$ cat src/rtl/axi4l_regfile.sv
// axi4l_regfile: parametrised AXI4-Lite slave register file with NUM_REGS registers of DATA_W bits
// Ports: ACLK/ARESETN (sync, active-low); AXI4-Lite AW/W/B/AR/R channels;
//   reg_q = flattened register contents (reg i at [i*DATA_W +: DATA_W]); reg_wr = one-cycle write pulse per register.
// Option: define AXI4L_REGFILE_STRB_EN to honour WSTRB; otherwise every in-range commit writes the full word.
module axi4l_regfile #(
  parameter int ADDR_W   = 12,
  parameter int DATA_W   = 32,
  parameter int NUM_REGS = 8
) (
  input  logic                       ACLK,
  input  logic                       ARESETN,
  input  logic [ADDR_W-1:0]          AWADDR,
  input  logic                       AWVALID,
  output logic                       AWREADY,
  input  logic [DATA_W-1:0]          WDATA,
  input  logic [DATA_W/8-1:0]        WSTRB,
  input  logic                       WVALID,
  output logic                       WREADY,
  output logic [1:0]                 BRESP,
  output logic                       BVALID,
  input  logic                       BREADY,
  input  logic [ADDR_W-1:0]          ARADDR,
  input  logic                       ARVALID,
  output logic                       ARREADY,
  output logic [DATA_W-1:0]          RDATA,
  output logic [1:0]                 RRESP,
  output logic                       RVALID,
  input  logic                       RREADY,
  output logic [NUM_REGS*DATA_W-1:0] reg_q,
  output logic [NUM_REGS-1:0]        reg_wr
);
  localparam int SW  = DATA_W / 8;
  localparam int OFF = $clog2(SW);
  localparam int IW  = NUM_REGS > 1 ? $clog2(NUM_REGS) : 1;
  logic [DATA_W-1:0]   regs_q [NUM_REGS];
  logic [DATA_W-1:0]   regs_d [NUM_REGS];
  logic                aw_full_q, aw_full_d, w_full_q, w_full_d;
  logic [ADDR_W-1:0]   aw_addr_q, aw_addr_d;
  logic [DATA_W-1:0]   w_data_q, w_data_d;
  logic [SW-1:0]       w_strb_q, w_strb_d;
  logic                bvalid_q, bvalid_d, rvalid_q, rvalid_d;
  logic [1:0]          bresp_q, bresp_d, rresp_q, rresp_d;
  logic [DATA_W-1:0]   rdata_q, rdata_d, wdata_m;
  logic [NUM_REGS-1:0] reg_wr_q, reg_wr_d;
  logic [ADDR_W-1:0]   widx, ridx;
  logic                win, rin, commit, ar_hs;
  assign widx    = aw_addr_q >> OFF;
  assign ridx    = ARADDR >> OFF;
  assign win     = widx < ADDR_W'(NUM_REGS);
  assign rin     = ridx < ADDR_W'(NUM_REGS);
  assign commit  = aw_full_q && w_full_q && !bvalid_q;
  assign ar_hs   = ARVALID && !rvalid_q;
  assign AWREADY = !aw_full_q;
  assign WREADY  = !w_full_q;
  assign ARREADY = !rvalid_q;
  assign BVALID  = bvalid_q;
  assign BRESP   = bresp_q;
  assign RVALID  = rvalid_q;
  assign RRESP   = rresp_q;
  assign RDATA   = rdata_q;
  assign reg_wr  = reg_wr_q;
  for (genvar i = 0; i < NUM_REGS; i++) begin : g_out
    assign reg_q[i*DATA_W +: DATA_W] = regs_q[i];
  end
`ifndef AXI4L_REGFILE_STRB_EN
  logic unused_strb;
  assign unused_strb = ^w_strb_q;
`endif
  always_comb begin
    regs_d    = regs_q;
    reg_wr_d  = '0;
    wdata_m   = w_data_q;
`ifdef AXI4L_REGFILE_STRB_EN
    for (int k = 0; k < SW; k++)
      wdata_m[k*8 +: 8] = w_strb_q[k] ? w_data_q[k*8 +: 8] : regs_q[widx[IW-1:0]][k*8 +: 8];
`endif
    if (commit && win) begin
      regs_d[widx[IW-1:0]]   = wdata_m;
      reg_wr_d[widx[IW-1:0]] = 1'b1;
    end
    // Flags only clear on commit, and READY is low whenever a flag is set,
    // so capture and commit can never collide on the same edge.
    aw_full_d = commit ? 1'b0 : aw_full_q | AWVALID;
    w_full_d  = commit ? 1'b0 : w_full_q | WVALID;
    aw_addr_d = (!aw_full_q && AWVALID) ? AWADDR : aw_addr_q;
    w_data_d  = (!w_full_q && WVALID) ? WDATA : w_data_q;
    w_strb_d  = (!w_full_q && WVALID) ? WSTRB : w_strb_q;
    bvalid_d  = commit ? 1'b1 : bvalid_q && !BREADY;
    bresp_d   = commit ? (win ? 2'b00 : 2'b10) : bresp_q;
    rvalid_d  = ar_hs ? 1'b1 : rvalid_q && !RREADY;
    rresp_d   = ar_hs ? (rin ? 2'b00 : 2'b10) : rresp_q;
    rdata_d   = ar_hs ? (rin ? regs_q[ridx[IW-1:0]] : '0) : rdata_q;
  end
  always_ff @(posedge ACLK) begin
    if (!ARESETN) begin
      regs_q    <= '{default: '0};
      reg_wr_q  <= '0;
      aw_full_q <= 1'b0;
      w_full_q  <= 1'b0;
      aw_addr_q <= '0;
      w_data_q  <= '0;
      w_strb_q  <= '0;
      bvalid_q  <= 1'b0;
      bresp_q   <= 2'b00;
      rvalid_q  <= 1'b0;
      rresp_q   <= 2'b00;
      rdata_q   <= '0;
    end else begin
      regs_q    <= regs_d;
      reg_wr_q  <= reg_wr_d;
      aw_full_q <= aw_full_d;
      w_full_q  <= w_full_d;
      aw_addr_q <= aw_addr_d;
      w_data_q  <= w_data_d;
      w_strb_q  <= w_strb_d;
      bvalid_q  <= bvalid_d;
      bresp_q   <= bresp_d;
      rvalid_q  <= rvalid_d;
      rresp_q   <= rresp_d;
      rdata_q   <= rdata_d;
    end
  end
endmodule

$ cat config.mk
export PLATFORM = asap7
export DESIGN_NAME = axi4l_regfile
export DESIGN_NICKNAME = d
export VERILOG_FILES = /design/src/rtl/axi4l_regfile.sv
export SDC_FILE = /design/constraint.sdc
export NUM_CORES = 1
export LEC_CHECK = 0
export ABC_CLOCK_PERIOD_IN_PS = 480
export BUFFER_PORTS_ARGS = -buffer_cell BUFx2_ASAP7_75t_R
export CAP_MARGIN = 20
export CORE_MARGIN = 1
export CORE_UTILIZATION = 55
export CORNER = WC
export CTS_CLUSTER_DIAMETER = 10
export DETAILED_ROUTE_END_ITERATION = 8
export PLACE_DENSITY = 0.8
export RECOVER_POWER = 25
export SETUP_SLACK_MARGIN = 50.0
export SLEW_MARGIN = 20
export SYNTH_ARGS = -nofsm -noshare
export SYNTH_HDL_FRONTEND = slang
export SYNTH_SLANG_ARGS = --single-unit
$ cat constraint.sdc
# times in ps, capacitances in fF
create_clock -name ACLK -period 480 [get_ports ACLK]
set_clock_uncertainty 15 [all_clocks]
set_input_delay 144 -clock ACLK [delete_from_list [all_inputs] [get_ports ACLK]]
set_output_delay 144 -clock ACLK [all_outputs]
set_load 2 [all_outputs]
# Word level (Yosys, flattened, before mapping)

Index checks and enable logic that the tools add are counted.

Register bits after elaboration: 348
Output and inout bits: 305

Order comparisons: 7
Multiplexer cells: 13
Bitwise logic cells: 5
Reduce and logical (&&, ||, !) cells: 18

Operators by type and width:

| operator                                                           | number |
|---|---|
| bitwise mux 256 bit                                                | 1 |
| two-way mux 32 bit                                                 | 4 |
| binary-select mux 32 bit (select 3 bit)                            | 1 |
| demux 32 bit (select 3 bit)                                        | 1 |
| < comparator 10 x 4 -> 1 bit (second input constant)               | 2 |
| logical AND 1 bit                                                  | 10 |
| greater-or-equal comparator 4 bit (second input constant)          | 2 |
| inverter 3 -> 4 bit                                                | 2 |
| logical NOT 1 bit                                                  | 6 |
| < comparator 3 x 4 -> 1 bit (second input constant)                | 1 |
| < comparator 4 x 1 -> 1 bit (second input constant)                | 1 |
| two-way mux 2 bit                                                  | 2 |
| demux 1 bit (select 3 bit)                                         | 1 |
| greater-or-equal comparator 3 x 1 -> 1 bit (second input constant) | 1 |
| two-way mux 1 bit                                                  | 3 |
| bitwise OR 1 bit                                                   | 2 |
| AND reduction 2 bit                                                | 1 |
| OR reduction 2 bit                                                 | 1 |
| inverter 1 bit                                                     | 1 |

# Logic depth before layout (Yosys ltp)

Depth in word-level cells: 6
Gate-level depth with buffers: 7
Depth with buffers taken out: 4

# Worst setup path after synthesis

OpenSTA, ideal clock, no wires.

Path kind: input-to-reg
Start point: in ARADDR[5]
End point: reg rdata_q[10] (netlist: RDATA[10])
Setup time: 30.0 ps
Data arrival time: 411.6 ps
Data required time: 435.0 ps
Slack: 23.4 ps
Stages: 5
Cell sequence: OR4x1 > OR5x1 > BUFx2 > AO221x1 > OAI21x1

Cells in the longest elaborated chain, start to end: 2

Ends and longest elaborated chain:

| element                      | RTL line | source |
|---|---|---|
| start, declared              | 22       | `input logic [ADDR_W-1:0] ARADDR,` |
| < comparator 10 x 4 -> 1 bit | 50       | `assign rin = ridx < ADDR_W'(NUM_REGS);` |
| two-way mux 32 bit           | 92       | `rdata_d = ar_hs ? (rin ? regs_q[ridx[IW-1:0]] : '0) : rdata_q;` |
| end signal, assigned         | 120      | `rdata_q <= rdata_d;` |
| end, declared                | 43       | `logic [DATA_W-1:0] rdata_q, rdata_d, wdata_m;` |

No other way between the ends.
A chain may end at the register's enable or synchronous reset.

# Worst setup path in the final report

Start point: reg aw_full_q
End point: reg regs_q (netlist bit reg_q[213])

Cells in the longest elaborated chain, start to end: 3

Ends and longest elaborated chain:

| element                        | RTL line | source |
|---|---|---|
| start, declared                | 37       | `logic aw_full_q, aw_full_d, w_full_q, w_full_d;` |
| start signal, assigned         | 111      | `aw_full_q <= aw_full_d;` |
| logical AND 1 bit (2 in a row) | 51       | `assign commit = aw_full_q && w_full_q && !bvalid_q;` |
| logical AND 1 bit              | 77       | `if (commit && win) begin` |
| end signal, assigned           | 109      | `regs_q <= regs_d;` |
| end, declared                  | 35       | `logic [DATA_W-1:0] regs_q [NUM_REGS];` |

No other way between the ends.

==> flow_metrics.env <==
export IMPL_io_pins=372
export IMPL_p_leak_nw=5581
export IMPL_critical_path_required_ps=579
export IMPL_ys_seq_area_share_pct=37.43
export IMPL_syn_area_per_cell_um2=0.1224
export IMPL_critPathKind="reg -> reg"
export IMPL_synth_cells=2190
export IMPL_critPathMaxStageDelay_ps=92
export IMPL_gr_total_overflow=0
export IMPL_coreArea_um2=481.8
export IMPL_nets=2681
export IMPL_clock_fmax_ghz=2.150
export IMPL_worstMarginPinSlew_ps=267.0
export IMPL_synth_compound_area_share_pct=30.67
export IMPL_die_area_um2=579.5
export IMPL_yosysWarnings=1
export IMPL_synthAdderAreaFrac_pct=0
export IMPL_setup_tns_ps=0
export IMPL_cts_buffers=20
export IMPL_cap_viol_max_count=0
export IMPL_ys_ff_latch=344
export IMPL_p_total_mw=1.346
export IMPL_worst_setup_path_end_kind="register"
export IMPL_cts_root_buf="BUFx8"
export IMPL_critPathTopFamily="simple AND/OR/NAND/NOR gates"
export IMPL_hold_viol=0
export IMPL_grt_pass1_vias=19000
export IMPL_synth_simple_gate_area_share_pct=8.161
export IMPL_setup_violations=0
export IMPL_fin_cells=2787
export IMPL_synth_comb_area_leader="compound AO/OA/AOI/OAI gates"
export IMPL_rsz0062_at_grt="true"
export IMPL_drv_slew=0
export IMPL_drc=0
export IMPL_hold_buffers=0
export IMPL_drive_gt1_share_pct=54.90
export IMPL_mostFrequentLayoutCell="BUFx2"
export IMPL_crit_path_top_delay_cell="DFFHQNx1"
export IMPL_cp_num_buf_inv=2
export IMPL_cts_tree="built"
export IMPL_hpwl_um=4859
export IMPL_ir_worst_vdd_v=0.004431
export IMPL_cts_max_level=1
export IMPL_cts_sinks=344
export IMPL_place_inst=2302
export IMPL_syn_area_um2=268.0
export IMPL_slew_headroom_pct=16.58
export IMPL_synthTopCellsByArea="DFFHQNx1 37%, OA211x2 13%, AO21x1 13%"
export IMPL_hp_class="in -> reg"
export IMPL_diodes=0
export IMPL_start_kind="register"
export IMPL_gp_congestion=0.5825
export IMPL_p_per_area_nw_per_um2=4309
export IMPL_synth_xor_xnor_area_share_pct=0
export IMPL_arrival_ps=564
export IMPL_route_detailed_wl_per_inst_um=2.867
export IMPL_outcome="completed"
export IMPL_clock_latency_ps=132
export IMPL_synth_cell_types=21
export IMPL_via_per_inst=8.017
export IMPL_yosysTopAreaCell="DFFHQNx1"
export IMPL_finalCritPeriodShare_pct=96.90
export IMPL_drtIter0Drc=723
export IMPL_drt_wl_total_um=7990
export IMPL_max_clock_path_buffers=3
export IMPL_finalCriticalPeriod_ps=465.1
export IMPL_die_x_um=24.07
export IMPL_crit_chain="BUFx2 > OR3x2 > OR5x2 > BUFx3 > OA211x2"
export IMPL_portBuffers=361
export IMPL_grtUsageTotal_pct=14.88
export IMPL_fp_row_count=81
export IMPL_initial_core_util_pct=55.61
export IMPL_vias=22340
export IMPL_grt_max_degree=109
export IMPL_num_fill_cells=2226
export IMPL_synth_top_cell_area_share_pct=37.43
export IMPL_die_h_um=24.07
export IMPL_grt_pass1_wl_um=10900
export IMPL_crit_fanout=20
export IMPL_r2r_slack_ps=15
export IMPL_first_pass_iters=4
export IMPL_drtAntennaViolNets=0
export IMPL_final_cell_mix="529 x BUFx2, 385 x AO21x1, 343 x DFFHQNx1, 302 x OA211x2, 262 x INVx1"
export IMPL_area_growth_pct=16.52
export IMPL_cts_clk_slew_worst_paths_ps=27
## metal layers
metal	routed length [um]	global-route usage, %
M2	2525	34.82
M4	1466	6.163
M7	0	0
M3	3703	28.89
M5	289	3.060
M6	3	0
## what timing repair did
item / in CTS / in global routing
setup buffers: 265 / 173
endpoints found under the setup margin: 539 / 543
gates cloned: 2 / 10
resized for setup: 395 / 169
pin swaps: 1 / 11
## power breakdown
group	internal, mW	switching, mW
combinational	0.0662	0.0908
sequential	0.682	0.00861
clock	0.255	0.237
## through the flow
stage	hold slack, ps	setup WS (ps)	area (um^2)	utilization (%)
floorplan	75.90	35.53	268.3	-
global placement	78.67	1.762	256.8	53.30
detailed placement	78.01	2.203	256.8	53.30
CTS	37.75	29.22	292.6	60.72
global route	33.99	10.39	312.2	64.80
finish	36.51	14.90	312.2	64.80
## cell type report
| class | count | area, um^2 | area share (%) |
|---|---|---|---|
| multi-input cells | 1032 | 104.8 | 33.57 |
| flip-flops and latches | 344 | 100.3 | 32.13 |
| repair buffers | 873 | 78.12 | 25.02 |
| inverters | 341 | 16.15 | 5.174 |
| clock buffers | 29 | 7.421 | 2.377 |
| well taps | 162 | 4.724 | 1.513 |
| clock inverters | 4 | 0.5686 | 0.1821 |
| tie cells | 2 | 0.08748 | 0.02802 |
## logic make-up (layout without fill, tap and decap cells)
family	after synthesis	count (layout)
flops	344	344
buf+inv	815	1247
simple gates	245	247
other cells	1	2
compound gates	785	785
## cell usage after synthesis (all sizes together)
cell and count:
BUF 474, AO21 385, DFFHQN 344, INV 341, OA211 302, AND2 138, AO221 64, NAND2 46
OR3 33, OAI21 32, NOR2 14, OR5 9, AND5 2, OA21 2, AND3 1, AND4 1
OR4 1, TIELO 1
## registers in the layout (all words and copies together) (netlist names)
name,count
w_full_q,1
w_data_q,32
BVALID,1
aw_full_q,1
reg_q,256
aw_addr_q,10
reg_wr,8
RVALID,1
RRESP,1
BRESP,1
RDATA,32
## worst register-to-register path, stage delays in order, from the launching register on
cell      delay (ps)
DFFHQNx1          92
BUFx2             45
OR3x2             66
OR5x2             84
BUFx3             62
OA211x2           82
## worst paths after layout
path,start,end,cells past startpoint
worst min register to register,RDATA[28]$_SDFFE_PN0P_,RDATA[28]$_SDFFE_PN0P_,2
worst max-delay path,aw_full_q$_SDFF_PP0_,reg_q[213]$_SDFFE_PN0P_,5
worst max register to register,aw_full_q$_SDFF_PP0_,reg_q[213]$_SDFFE_PN0P_,5
worst min-delay path,BREADY,BVALID$_SDFF_PN0_,3
(Power assumes the default switching activity.)
